### src/rtl/gauss_decimate.sv
// 2:1 horizontal and vertical decimation of the blurred pixel stream into the next pyramid level.
// Define GAUSS_DECIMATE_AVG_EN to average each horizontal pixel pair instead of picking the even pixel.
module gauss_decimate #(
    parameter int PIXELS_PER_BEAT = 16,
    parameter int IMAGE_DIM       = 512,
    parameter int DATA_WIDTH      = 8 * PIXELS_PER_BEAT
) (
    input  logic                  clk,
    input  logic                  reset,
    input  logic                  stall,
    input  logic                  in_valid,
    input  logic                  in_sof,
    input  logic [DATA_WIDTH-1:0] inp_frame,
    output logic [DATA_WIDTH-1:0] out_frame,
    output logic                  out_valid,
    output logic                  out_last
);

    localparam int COUNTER_MAX = IMAGE_DIM / PIXELS_PER_BEAT;
    localparam int HALF        = PIXELS_PER_BEAT / 2;
    localparam int HALF_W      = 8 * HALF;
    localparam int COL_W       = (COUNTER_MAX > 1) ? $clog2(COUNTER_MAX) : 1;
    localparam int ROW_W       = (IMAGE_DIM > 1) ? $clog2(IMAGE_DIM) : 1;

    logic [COL_W-1:0]  col_cnt;
    logic [ROW_W-1:0]  row_cnt;
    logic [COL_W-1:0]  col_eff;
    logic [ROW_W-1:0]  row_eff;
    logic [HALF_W-1:0] pack_p0;
    logic [HALF_W-1:0] sel;
    logic              accept;

`ifdef GAUSS_DECIMATE_AVG_EN
    // Rounded mean of two pixels; the 9-bit sum shifted right always fits in 8 bits.
    function automatic logic [7:0] avg_round(input logic [7:0] a, input logic [7:0] b);
        return 8'(({1'b0, a} + {1'b0, b} + 9'd1) >> 1);
    endfunction

    always_comb begin
        sel = '0;
        for (int i = 0; i < HALF; i++) begin
            sel[8*i +: 8] = avg_round(inp_frame[16*i +: 8], inp_frame[16*i+8 +: 8]);
        end
    end
`else
    logic [HALF_W-1:0] unused_odd;

    always_comb begin
        sel        = '0;
        unused_odd = '0;
        for (int i = 0; i < HALF; i++) begin
            sel[8*i +: 8]        = inp_frame[16*i +: 8];
            unused_odd[8*i +: 8] = inp_frame[16*i+8 +: 8];
        end
    end
`endif

    assign accept  = in_valid & ~stall;
    // A start-of-frame beat is always positioned at (row 0, col 0).
    assign col_eff = in_sof ? '0 : col_cnt;
    assign row_eff = in_sof ? '0 : row_cnt;

    always_ff @(posedge clk) begin
        if (reset) begin
            col_cnt   <= '0;
            row_cnt   <= '0;
            pack_p0   <= '0;
            out_frame <= '0;
            out_valid <= 1'b0;
            out_last  <= 1'b0;
        end else if (!stall) begin
            out_valid <= 1'b0;
            out_last  <= 1'b0;
            if (accept) begin
                if (col_eff == COL_W'(COUNTER_MAX - 1)) begin
                    col_cnt <= '0;
                    row_cnt <= (row_eff == ROW_W'(IMAGE_DIM - 1)) ? '0 : row_eff + 1'b1;
                end else begin
                    col_cnt <= col_eff + 1'b1;
                    row_cnt <= row_eff;
                end
                // Odd rows are dropped; even rows pair an even-col beat with the following odd-col beat.
                if (!row_eff[0]) begin
                    if (!col_eff[0]) begin
                        pack_p0 <= sel;
                    end else begin
                        out_frame <= {sel, pack_p0};
                        out_valid <= 1'b1;
                        out_last  <= (row_eff == ROW_W'(IMAGE_DIM - 2)) &&
                                     (col_eff == COL_W'(COUNTER_MAX - 1));
                    end
                end
            end
        end
    end

endmodule

### config.mk
export PLATFORM = ihp-sg13g2
export DESIGN_NAME = gauss_decimate
export DESIGN_NICKNAME = d
export VERILOG_FILES = /design/src/rtl/gauss_decimate.sv
export SDC_FILE = /design/constraint.sdc
export NUM_CORES = 1
export LEC_CHECK = 0
export ABC_AREA = 1
export BUFFER_PORTS_ARGS = -buffer_cell sg13g2_buf_2
export CORE_MARGIN = 20
export CORE_UTILIZATION = 57
export DETAILED_ROUTE_END_ITERATION = 10
export GPL_TIMING_DRIVEN = 1
export PLACE_DENSITY = 0.95
export REMOVE_ABC_BUFFERS = 1
export SKIP_LAST_GASP = 1
export SLEW_MARGIN = 20
export SYNTH_ARGS = -nofsm -noshare
export SYNTH_HDL_FRONTEND = slang
export SYNTH_SLANG_ARGS = --single-unit
### constraint.sdc
create_clock -name clk -period 2.38 [get_ports clk]
set_clock_uncertainty 0.15 [all_clocks]
set_input_delay 0 -clock clk [delete_from_list [all_inputs] [get_ports clk]]
set_output_delay 0 -clock clk [all_outputs]
set_load 0.05 [all_outputs]
== Yosys cells after proc, flatten, opt, wreduce, memory -nomap -nowiden ==
Cells that the tools add are included.
Storage, ports and cells
  register bits: 208
  input port bits: 133
  output and inout port bits: 130
  logic and storage cells: 30
Operators by class
  add/subtract/negate cells: 2
  eq/ne operators: 3
  multiplexer cells: 11
  bitwise operators: 4
  reduce and logical (&&, ||, !) cells: 4
Operator list (count)
  $mux 9: 3
  $eq 9x9->1 const B: 2
  $mux 5: 2
  $add 9x1->9 const B: 1
  $reduce_and 4->1: 2
  $mux 1: 6
  $add 5x1->5 const B: 1
  $eq 5x5->1 const B: 1
  $not 1->1: 3
  $reduce_and 2->1: 1
  $and 1x1->1: 1
  $logic_and 1x1->1: 1

== Depth between registers and ports, before layout ==
Gate-level depths: netlist of run 1.
  word-level depth: 6
  mapped depth: 9
  mapped depth without buffers: 8

== Least setup slack after synthesis of run 1 ==
OpenSTA, ideal clock, no wires.
  path kind: register to register
  from: reg col_cnt[0]
  to: reg row_cnt[8]
  library setup time: 120 ps
  data arrival time: 856 ps
  required time: 2110 ps
  slack: 1254 ps
  cell stages (with the launch flop): 8
  buffers on the path: 0
  clock period less this slack: 1126 ps
  path through: dfrbpq_1 -> nand3_1 -> nor2_2 -> nand3_1 -> nor2b_2 -> nand2_2 -> nand2b_2 -> nor2b_2
On the way
  longest elaborated chain between the ends: 3
Ends and longest elaborated chain
  start, declared: RTL line 25  | logic [COL_W-1:0] col_cnt;
  start signal, assigned: RTL line 79  | col_cnt <= col_eff + 1'b1;
  $mux 5: RTL line 60  | assign col_eff = in_sof ? '0 : col_cnt;
  $eq 5x5->1: RTL line 75  | if (col_eff == COL_W'(COUNTER_MAX - 1)) begin
  $mux 9: RTL line 75
  end signal, assigned: RTL line 77  | row_cnt <= (row_eff == ROW_W'(IMAGE_DIM - 1)) ? '0 : row_eff + 1'b1;
  end signal, assigned: RTL line 80  | row_cnt <= row_eff;
  end, declared: RTL line 26  | logic [ROW_W-1:0] row_cnt;
No other way between the ends.
A chain may end at the register's enable or synchronous reset.

== Final worst setup path of run 1 ==
  from: in in_valid
  to: reg out_valid
On the way
  longest elaborated chain between the ends: 2
Ends and longest elaborated chain
  start, declared: RTL line 11  | input logic in_valid,
  $and 1x1->1: RTL line 58  | assign accept = in_valid & ~stall;
  $mux 1: RTL line 74  | if (accept) begin
  end signal, assigned: RTL line 69  | out_valid <= 1'b0;
  end signal, assigned: RTL line 72  | out_valid <= 1'b0;
  end signal, assigned: RTL line 88  | out_valid <= 1'b1;
  end, declared: RTL line 15  | output logic out_valid,
No other way between the ends.

==> results of run 1 <==
cells in the mapped netlist:
cell type / count
dfrbpq_1: 208
a21oi_1: 206
inv_1: 203
o21ai_1: 196
buf_1: 26
buf_2: 23
nand2_1: 19
buf_4: 18
nor2_1: 12
nand3_1: 10
nor3_1: 7
nor2b_2: 5
nand2b_1: 4
nor2_2: 2
nor3_2: 2
a22oi_1: 1
and2_1: 1
buf_8: 1
inv_2: 1
inv_8: 1
nand2_2: 1
nand2b_2: 1
nand4_1: 1
nor2b_1: 1
nor4_1: 1
tiehi: 1
final timing paths:
check,endpoint,slack [ns]
max,out_valid$_SDFFE_PP0N_,0.35
min reg2reg,out_frame[109]$_SDFFE_PP0P_,0.13
min,out_frame[109]$_SDFFE_PP0P_,0.13
max reg2reg,out_valid$_SDFFE_PP0N_,0.52
final cells by class:
| type | instances | area [µm²] | area share [%] |
|---|---|---|---|
| Tie cell | 208 | 1510 | 6.77 |
| Inverter | 205 | 1130 | 5.07 |
| Multi-Input combinational cell | 470 | 4260 | 19.1 |
| Clock buffer | 33 | 1390 | 6.23 |
| Sequential cell | 208 | 10200 | 45.7 |
| Timing Repair Buffer | 383 | 3810 | 17.1 |
layout by cell type, fill, tap and decap left out:
master,n
buf_2,203
nor2b_2,5
dfrbpq_1,208
buf_1,106
nand4_1,1
inv_1,203
nand2_2,1
nand2_1,19
dlygate4sd3_1,70
nor2b_1,1
nor2_1,12
buf_16,28
tiehi,208
and2_1,1
nor3_1,7
a22oi_1,1
nor3_2,2
nand2b_1,4
a21oi_1,206
inv_8,1
nand3_1,10
inv_2,1
buf_4,4
o21ai_1,196
nor2_2,2
nor4_1,1
buf_8,5
nand2b_2,1
sequential cells by signal (all words and copies together) (netlist names):
register,cells
col_cnt,5
out_frame,128
out_last,1
out_valid,1
pack_p0,64
row_cnt,9
tightest hold or removal path, stage by stage (launching register included):
cell,delay (ns)
dfrbpq_1,0.17
inv_1,0.03
a21oi_1,0.05
power by group through the flow:
stage          clock network, W  registers (W)  logic, W
3_3_place_gp                  0        0.00495  0.000387
5_1_grt                 0.00298        0.00493  0.000571
2_1_floorplan                 0        0.00502  0.000251
3_5_place_dp                  0        0.00496  0.000405
4_1_cts                 0.00284        0.00492  0.000487
6_report                0.00286        0.00493  0.000531
what timing repair did:
action                                 in CTS  in global routing
hold buffers                               70                  0
setup buffers                               0                  0
resized for setup                           0                  0
endpoints found under the hold margin     143                  0
logic make-up after synthesis:
logic type	count (synthesis)	synth area share [%]
other	1	0.0446
buffers and inverters	273	11.1
AND/OR/NAND/NOR	67	3.68
flip-flops	208	62.6
AO/OA/AOI/OAI	403	22.5
routing by layer:
| layer | track usage (%) | vias to the layer above | share of wire (%) |
|---|---|---|---|
| Metal3 | 16.0 | 593 | 36 |
| Metal2 | 36.7 | 4218 | 54 |
| Metal1 | - | 4150 | - |
| Metal5 | 0 | - | 0.039 |
| Metal4 | 1.49 | 8 | 9.3 |
stage by stage:
stage / cells / utilization (%) / TNS, ns / hold slack, ns
4_1_cts: 1507 / 81.4 / 0 / 0.116
5_1_grt: 1507 / 81.4 / 0 / 0.137
3_3_place_gp: 1404 / 72.1 / 0 / 0.0523
2_1_floorplan: 1091 / - / -363.85 / -0.0973
3_5_place_dp: 1404 / 72.1 / 0 / 0.0589
6_report: 1507 / 81.4 / 0 / 0.135
==> flow_summary_export.csv, run 1 <==
group,metric,value,unit
routing,drc,0,
worst_setup_path,reg2reg_from,"col_cnt[0]$_SDFFE_PP0P_",
routing,wl_per_cell,29.0,µm
worst_setup_path,crit_path_cell_trace,"dlygate4sd3_1, buf_2, nor2b_2, inv_2, nor2_1, nand2b_1, buf_4, buf_4, buf_1, a21oi_1, dlygate4sd3_1",
global_route,grt_max_degree,9,
global_route,grt_pass1_vias,8631,
hold_path,hp-start,"out_frame[109]$_SDFFE_PP0P_",
power,p_int,0.00692,W
place,place_area,19800,µm²
sta,fmaxAchievable,0.492,GHz
synth,synth_area_leaders,"dfrbpq_1 63%, a21oi_1 11%, o21ai_1 11%, inv_1 6.8%, buf_4 1.6%",
floorplan,dieArea,43700,µm²
routing,wl,43.7,mm
synth,synth_top_area_cell,"dfrbpq_1",
power,combPwrFrac,6.4,%
clock_network,cts.root.buffer_cell,"buf_8",
sta,finalSetupViolCount,0,
worst_setup_path,criticalPathCategory,"input pin to flip-flop",
floorplan,fp.dieH,209,µm
status,outcome,"finished, final reports clean",
clock_network,cts_tree,"done",
worst_setup_path,cp_top_family,"buffers and inverters",
routing,wl_metal3,15.8,mm
synth,yosys_warnings,1,
floorplan,num_rows,43,
power,total_power,0.00832,W
global_route,grt_usage,12.9,%
finish,final_cell_area,22300,µm²
worst_setup_path,crit_arrival,2.05,ns
synth,yosysUniqueCellTypes,26,
clock_network,cts_max_level,2,
hold_path,hold_path.class,"flip-flop to flip-flop",
floorplan,nWellTaps,0,
worst_setup_path,cp_slowest_stage_delay,0.39,ns
finish,drive_above_1_share,16.8,%
sta,setup_ws,0.349,ns
synth,syn-cell-area,16300,µm²
clock_network,clock_path_buffers,3,
sta,maxSlewViolCount,0,
worst_setup_path,end_kind,"flip-flop",
place,place_hpwl,26.0,mm
job,cap_violations,0,
routing,vias,8969,
synth,yosysSeqAreaShare,62.6,%
worst_setup_path,cp_max_fo,8,
worst_setup_path,startpoint_type,"input pin",
clock_network,clk_latency,0.29,ns
clock_network,cts.clk_slew.worst_paths,0.03,ns
global_route,antenna_found_initial,0,
floorplan,start_util,59.4,%
floorplan,coreArea,27400,µm²
worst_setup_path,r2r_cells,8,
power,p_sw_share,16.8,%
synth,synth_seq_cells,208,
worst_setup_path,crit_slowest_cell,"dlygate4sd3_1",
sta,hold_viol,0,
routing,metal4WireLength,4.08,mm
power,p_sw,0.00140,W
global_route,grt-ovfl-total,0,
routing,post_drt_via_cell_ratio,5.95,
routing,drt-initial-drc-count,674,
power,leakage,528,nW
hold_path,hold_depth,2,
clock_network,cts-buffers-inserted,31,
worst_setup_path,path_buf_inv,7,
sta,worstMarginPinSlew,0.316,ns
finish,fillerInstances,852,
sta,rsz0062_at_grt,"false",
worst_setup_path,path_depth,11,
synth,syn_inst,952,
finish,num_antenna_cells,0,
power,clkPwrFrac,34.3,%
floorplan,num_io_pins,263,
sta,slew_headroom,87.4,%
place,io_buffers,198,
worst_setup_path,critPathRequiredTime,2.40,ns
finish,syn2layout_area_growth,37.0,%
worst_setup_path,cp-startpoint,"in_valid",
global_route,grt_pass1_wl,65.5,mm
place,finalWeightedCongestion,0.564,
sta,fanout_violations,0,
sta,timing.final.crit_share,85.3,%
synth,synth_top_area_share,62.6,%
routing,final_antenna_net_count,0,
place,pre_cts_ws,0.685,ns
sta,fin_crit,2.03,ns
power,pwr_density_cell,373,nW/µm²
finish,nNetsFinal,1640,
routing,firstDrtPassIters,4,
floorplan,die_w,209,µm
synth,synth_area_per_cell,17.1,µm²
power,vdd_drop_max,0.00531,V
power,p_seq_share,59.3,%
routing,wl_metal2,23.7,mm
clock_network,cts.sinks,208,
Note: power is estimated with default switching activity, not from simulation.
==> run 2, diff against run 1 <==
--- a/config.mk
+++ b/config.mk
@@ -11,7 +11,7 @@
 export CORE_UTILIZATION = 57
 export DETAILED_ROUTE_END_ITERATION = 10
 export GPL_TIMING_DRIVEN = 1
-export PLACE_DENSITY = 0.95
+export PLACE_DENSITY = 0.88
 export REMOVE_ABC_BUFFERS = 1
 export SKIP_LAST_GASP = 1
 export SLEW_MARGIN = 20
==> constraint.sdc (replaced) <==
create_clock -name clk -period 2.38 [get_ports clk]
set_clock_uncertainty 0.15 [all_clocks]
set_input_delay 0.476 -clock clk [delete_from_list [all_inputs] [get_ports clk]]
set_output_delay 0.476 -clock clk [all_outputs]
set_load 0.05 [all_outputs]
==> run 2 against run 1 <==
Effect of this change:
- clock power is 2% lower
- sequential share of layout area is 2.3 points higher
- setup slack better by 0.22 ns
- sequential power hardly changed
- largest cell class unchanged
==> flow_summary_export.csv, run 2 (same netlist as run 1, synthesis figures left out) <==
group,metric,value,unit
status,outcome,"finished, final reports clean",
finish,top_register,"out_frame",
sta,fanout_violations,0,
floorplan,nWellTaps,0,
job,cap_violations,0,
clock_network,cts.sinks,208,
worst_setup_path,crit_arrival,1.83,ns
floorplan,num_io_pins,263,
finish,top_regs,"out_frame x128, pack_p0 x64, row_cnt x9",
sta,timing.final.crit_share,76.0,%
routing,vias,7481,
finish,layout_commonest_cell,"buf_2",
hold_path,worstHoldEndpoint,"out_frame[34]$_SDFFE_PP0P_",
global_route,grt_max_degree,9,
routing,firstDrtPassIters,4,
sta,maxSlewViolCount,0,
global_route,antenna_found_initial,0,
power,leakage,542,nW
finish,drive_above_1_share,18.1,%
routing,wl,32.1,mm
sta,fin_tns_setup,0,ns
global_route,grt_pass1_wl,50.2,mm
clock_network,cts.root.buffer_cell,"buf_8",
routing,post_drt_via_cell_ratio,5.18,
hold_path,hold_depth,2,
worst_setup_path,crit_path_cell_trace,"buf_2, nor2b_2, inv_2, nor2_1, nand2b_1, buf_2, buf_1, buf_1, o21ai_1, a21oi_1",
routing,wl_metal2,18.1,mm
sta,rsz0062_at_grt,"false",
sta,worstMarginPinSlew,0.261,ns
worst_setup_path,r2r_cells,8,
floorplan,start_util,59.4,%
worst_setup_path,crit_slowest_cell,"nand2b_1",
worst_setup_path,criticalPathCategory,"input pin to flip-flop",
clock_network,cts_max_level,2,
floorplan,coreArea,27400,µm²
clock_network,clk_latency,0.30,ns
finish,layout_common_cells,"210 x buf_2, 208 x dfrbpq_1, 208 x tiehi",
finish,largest_reg_flops,128,
power,vdd_drop_max,0.00600,V
clock_network,holdBufCountCts,0,
floorplan,fp.dieH,209,µm
worst_setup_path,r2r-end,"out_frame[100]$_SDFFE_PP0P_",
worst_setup_path,end_kind,"flip-flop",
routing,drt-initial-drc-count,417,
place,dp.cells,1412,
finish,syn2layout_area_growth,30.6,%
finish,nNetsFinal,1578,
clock_network,cts-buffers-inserted,31,
power,pwr_density_cell,384,nW/µm²
hold_path,hold_path.class,"flip-flop to flip-flop",
routing,drc,0,
clock_network,cts_tree,"done",
worst_setup_path,reg2reg_from,"col_cnt[0]$_SDFFE_PP0P_",
worst_setup_path,startpoint_type,"input pin",
sta,hold_viol,0,
sta,finalSetupViolCount,0,
routing,wl_metal3,13.1,mm
place,place_hpwl,25.5,mm
global_route,grt-ovfl-total,0,
global_route,grt_pass1_vias,7552,
sta,slew_headroom,89.6,%
floorplan,dieArea,43700,µm²
worst_setup_path,cp_slowest_stage_delay,0.22,ns
routing,wl_per_cell,22.2,µm
worst_setup_path,cp_max_fo,8,
global_route,grt_usage,9.58,%
hold_path,hp-start,"out_frame[34]$_SDFFE_PP0P_",
finish,final_cell_area,21200,µm²
sta,hold_slack,0.134,ns
sta,fmaxAchievable,0.553,GHz
place,io_buffers,198,
routing,final_antenna_net_count,0,
place,place_area,19900,µm²
worst_setup_path,critPathRequiredTime,2.40,ns
floorplan,num_rows,43,
clock_network,post_cts_resized,0,
finish,num_antenna_cells,0,
floorplan,die_w,209,µm
finish,stdcell_count,1445,
worst_setup_path,worst-r2r-setup-slack,0.75,ns
routing,metal4WireLength,934,µm
clock_network,post-cts-setup-buffers,0,
place,finalWeightedCongestion,0.566,
sta,fin_crit,1.81,ns
clock_network,cts.clk_slew.worst_paths,0.03,ns
clock_network,clock_path_buffers,3,
## run 2: how the worst max path moves through the flow
stage | startpoint | to | slack, ns | depth (start not counted)
2_1_floorplan | in_valid | out_frame[0]$_SDFFE_PP0P_ | -2.73 | 6
3_3_place_gp | in_valid | out_frame[53]$_SDFFE_PP0P_ | 0.35 | 10
3_5_place_dp | in_valid | out_frame[120]$_SDFFE_PP0P_ | 0.30 | 10
4_1_cts | in_valid | out_frame[100]$_SDFFE_PP0P_ | 0.59 | 10
5_1_grt | in_valid | out_frame[100]$_SDFFE_PP0P_ | 0.46 | 10
6_report | in_valid | out_frame[100]$_SDFFE_PP0P_ | 0.57 | 10
## run 2: cell type report
class                   count  area, µm²
multi-input cells         470       4260
inverters                 205       1130
flip-flops and latches    208      10200
fillers                  1077       6150
repair buffers            321       2770
tie cells                 208       1510
clock buffers              33       1390
## run 2: worst max-delay path: cells and delay by family
kind | cells | cell delay, ns
AND/OR/NAND/NOR | 3 | 0.47
buffers and inverters | 5 | 0.65
AO/OA/AOI/OAI | 2 | 0.23
## run 2: metal layers
metal   share of wire, %  up-vias  track usage [%]
Metal1                 -     4032                -
Metal2                56     3287             25.7
Metal3                41      162             13.9
Metal4               2.9        0            0.100
Metal5                 0        -                0
## run 2: through the flow
stage	total power [W]	worst slack (ns)	utilization [%]
6_report	0.00815	0.570	77.6
5_1_grt	0.00835	0.459	77.6
3_5_place_dp	0.00537	0.301	72.5
2_1_floorplan	0.00527	-2.73	-
3_3_place_gp	0.00535	0.348	72.5
4_1_cts	0.00817	0.594	77.6
## run 2: power by group
| part | total (W) | internal, W | switching, W |
|---|---|---|---|
| Combinational | 0.000423 | 0.000129 | 0.000294 |
| Sequential | 0.00492 | 0.00488 | 0.0000395 |
| Clock | 0.00280 | 0.00185 | 0.000953 |
==> run 3, diff against run 2 <==
--- a/config.mk
+++ b/config.mk
@@ -5,13 +5,13 @@
 export SDC_FILE = /design/constraint.sdc
 export NUM_CORES = 1
 export LEC_CHECK = 0
-export ABC_AREA = 1
+export ABC_AREA = 0
 export BUFFER_PORTS_ARGS = -buffer_cell sg13g2_buf_2
 export CORE_MARGIN = 20
-export CORE_UTILIZATION = 57
+export CORE_UTILIZATION = 53
 export DETAILED_ROUTE_END_ITERATION = 10
 export GPL_TIMING_DRIVEN = 1
-export PLACE_DENSITY = 0.88
+export PLACE_DENSITY = 0.82
 export REMOVE_ABC_BUFFERS = 1
 export SKIP_LAST_GASP = 1
 export SLEW_MARGIN = 20
==> constraint.sdc (replaced) <==
create_clock -name clk -period 1.8 [get_ports clk]
set_clock_uncertainty 0.15 [all_clocks]
set_input_delay 0.36 -clock clk [delete_from_list [all_inputs] [get_ports clk]]
set_output_delay 0.36 -clock clk [all_outputs]
set_load 0.05 [all_outputs]
==> run 3 against run 2 <==
Effect of this change:
- area after synthesis up 3.8%
- critical path depth is 1 lower
- wire length is 6.5% higher
- largest power group unchanged
==> flow_summary_export.csv, run 3 <==
group,metric,value,unit
finish,drive_above_1_share,19.1,%
finish,layout_commonest_cell,"nand2_1",
worst_setup_path,cp_top_family,"buffers and inverters",
place,io_buffers,198,
sta,fin_tns_setup,0,ns
synth,synth-main-ff-cell,"dfrbpq_1",
routing,drt-initial-drc-count,358,
clock_network,cts_max_level,2,
sta,slew_headroom,89.4,%
clock_network,clock_path_buffers,3,
clock_network,cts.clk_slew.worst_paths,0.03,ns
hold_path,hold_path.class,"input pin to flip-flop",
power,vdd_drop_max,0.0164,V
finish,nNetsFinal,1590,
synth,synth_comb_area_leader,"simple AND/OR/NAND/NOR gates",
sta,timing.final.crit_share,87.4,%
clock_network,cts_tree,"done",
sta,worstMarginPinSlew,0.265,ns
finish,stdcell_count,1457,
sta,fin_crit,1.57,ns
floorplan,dieArea,47700,µm²
place,finalWeightedCongestion,0.560,
worst_setup_path,cp_slowest_stage_delay,0.21,ns
synth,synth_compound_area_share,12.0,%
clock_network,clk_latency,0.30,ns
synth,synth_area_per_cell,17.5,µm²
clock_network,cts-buffers-inserted,31,
routing,drc,0,
place,place_hpwl,26.9,mm
worst_setup_path,crit_arrival,1.59,ns
clock_network,post_cts_resized,0,
routing,final_antenna_net_count,0,
sta,rsz0062_at_grt,"false",
sta,finalSetupViolCount,0,
floorplan,nWellTaps,0,
routing,wl,34.2,mm
floorplan,coreArea,31000,µm²
global_route,grt-ovfl-total,0,
worst_setup_path,critPathRequiredTime,1.82,ns
synth,synth_xor_area_share,0,%
floorplan,fp.dieH,218,µm
sta,maxSlewViolCount,0,
clock_network,post-cts-setup-buffers,0,
synth,synthMuxAreaShare,0.430,%
worst_setup_path,crit_slowest_cell,"buf_1",
finish,num_antenna_cells,0,
sta,fanout_violations,0,
clock_network,cts.sinks,208,
clock_network,cts.root.buffer_cell,"buf_8",
worst_setup_path,path_buf_inv,5,
clock_network,holdBufCountCts,0,
routing,vias,7604,
floorplan,start_util,54.5,%
worst_setup_path,end_kind,"flip-flop",
routing,firstDrtPassIters,4,
synth,synth_most_common_cell,"nand2_1",
finish,syn2layout_area_growth,28.0,%
status,outcome,"finished, final reports clean",
finish,layout_common_cells,"382 x nand2_1, 215 x buf_2, 208 x dfrbpq_1, 208 x tiehi, 207 x a21oi_1",
synth,synth_top_area_share,60.4,%
global_route,antenna_found_initial,0,
finish,largest_reg_flops,128,
floorplan,num_io_pins,263,
synth,yosys_warnings,1,
power,leakage,704,nW
worst_setup_path,startpoint_type,"input pin",
routing,post_drt_via_cell_ratio,5.22,
global_route,grt_max_degree,9,
synth,synth_common_cells,"382 x nand2_1, 208 x dfrbpq_1, 207 x a21oi_1",
synth,synth-simple-area-share,20.7,%
synth,yosysSeqAreaShare,60.4,%
job,cap_violations,0,
synth,synth_top_area_cell,"dfrbpq_1",
synth,syn_inst,967,
global_route,grt_pass1_wl,53.4,mm
worst_setup_path,cp_max_fo,8,
finish,top_regs,"out_frame x128, pack_p0 x64, row_cnt x9",
power,pwr_density_cell,488,nW/µm²
worst_setup_path,crit_path_cell_trace,"buf_2, nand2b_1, nor4_2, buf_8, buf_8, buf_1, buf_1, nand2_1, a21oi_1",
floorplan,die_w,218,µm
sta,hold_viol,0,
synth,synth_seq_cells,208,
synth,synth_area_leaders,"dfrbpq_1 60%, nand2_1 16%, a21oi_1 11%, buf_8 3.8%, buf_1 1.1%",
synth,yosysUniqueCellTypes,28,
synth,syn-cell-area,16900,µm²
finish,top_register,"out_frame",
routing,wl_per_cell,23.5,µm
global_route,grt_usage,9.39,%
sta,fmaxAchievable,0.636,GHz
floorplan,num_rows,46,
global_route,grt_pass1_vias,8014,
worst_setup_path,criticalPathCategory,"input pin to flip-flop",
place,dp.cells,1424,
run 3: cell types whose count changed in the layout (fill, tap and decap cells not counted), moves of 4 or more:
cell | before | now
nor2b_2 | 5 | 1
nand3b_1 | 0 | 5
buf_8 | 7 | 12
nand2_2 | 1 | 16
buf_2 | 210 | 215
buf_1 | 106 | 102
nand2_1 | 19 | 382
inv_1 | 203 | 5
nand3_1 | 10 | 5
nand4_1 | 1 | 5
mux2_1 | 0 | 4
o21ai_1 | 196 | 6
run 3: worst register-to-register path, stage delays in order, from the launching register on:
cell,delay (ns)
dfrbpq_1,0.21
inv_1,0.07
nor4_2,0.17
buf_8,0.14
buf_8,0.08
buf_1,0.17
buf_1,0.21
nand2_1,0.10
a21oi_1,0.08
run 3: kinds of logic (layout without fill, tap and decap cells):
| logic type | after synthesis | in the layout |
|---|---|---|
| buffers and inverters | 82 | 365 |
| multiplexers | 4 | 4 |
| flip-flops | 208 | 208 |
| AO/OA/AOI/OAI | 220 | 220 |
| other | 1 | 208 |
| AND/OR/NAND/NOR | 452 | 452 |
run 3: report_power, final:
group          total, W  internal (W)  switching, W
Clock           0.00375       0.00245       0.00130
Sequential      0.00640       0.00637     0.0000279
Combinational  0.000393      0.000126      0.000267
run 3: final timing paths:
kind	start	end	slack, ns	cells after the start
setup / recovery	stall	out_frame[65]$_SDFFE_PP0P_	0.23	9
hold / removal	inp_frame[36]	out_frame[84]$_SDFFE_PP0P_	0.08	3
setup reg to reg	col_cnt[0]$_SDFFE_PP0P_	out_frame[65]$_SDFFE_PP0P_	0.29	8
hold reg to reg	pack_p0[57]$_SDFFE_PP0P_	out_frame[57]$_SDFFE_PP0P_	0.14	2
run 3: layout make-up:
type                            instances  area [µm²]
Clock buffer                           33        1390
Fill cell                            1479        9370
Inverter                                5        27.2
Multi-Input combinational cell        676        5580
Sequential cell                       208       10200
Tie cell                              208        1510
Timing Repair Buffer                  327        2900
run 3: metrics by stage:
stage / setup WS, ns / utilization, % / hold WS, ns / cell area [µm²] / power (W)
global placement: 0.0642 / 65.2 / 0.127 / 20200 / 0.00682
finish: 0.227 / 69.7 / 0.0820 / 21600 / 0.0105
CTS: 0.236 / 69.7 / 0.0661 / 21600 / 0.0106
detailed placement: -0.0805 / 65.3 / 0.132 / 20200 / 0.00683
global route: 0.132 / 69.7 / 0.0637 / 21600 / 0.0108
floorplan: -2.37 / - / 0.116 / 17300 / 0.00662
run 3: metal layers:
metal,wire (µm),track usage (%),vias up,share of wire (%)
Metal4,645,0,3,1.9
Metal3,14100,14.0,121,41
Metal1,-,-,4106,-
Metal2,19500,24.8,3374,57
Metal5,16,0,-,0.047
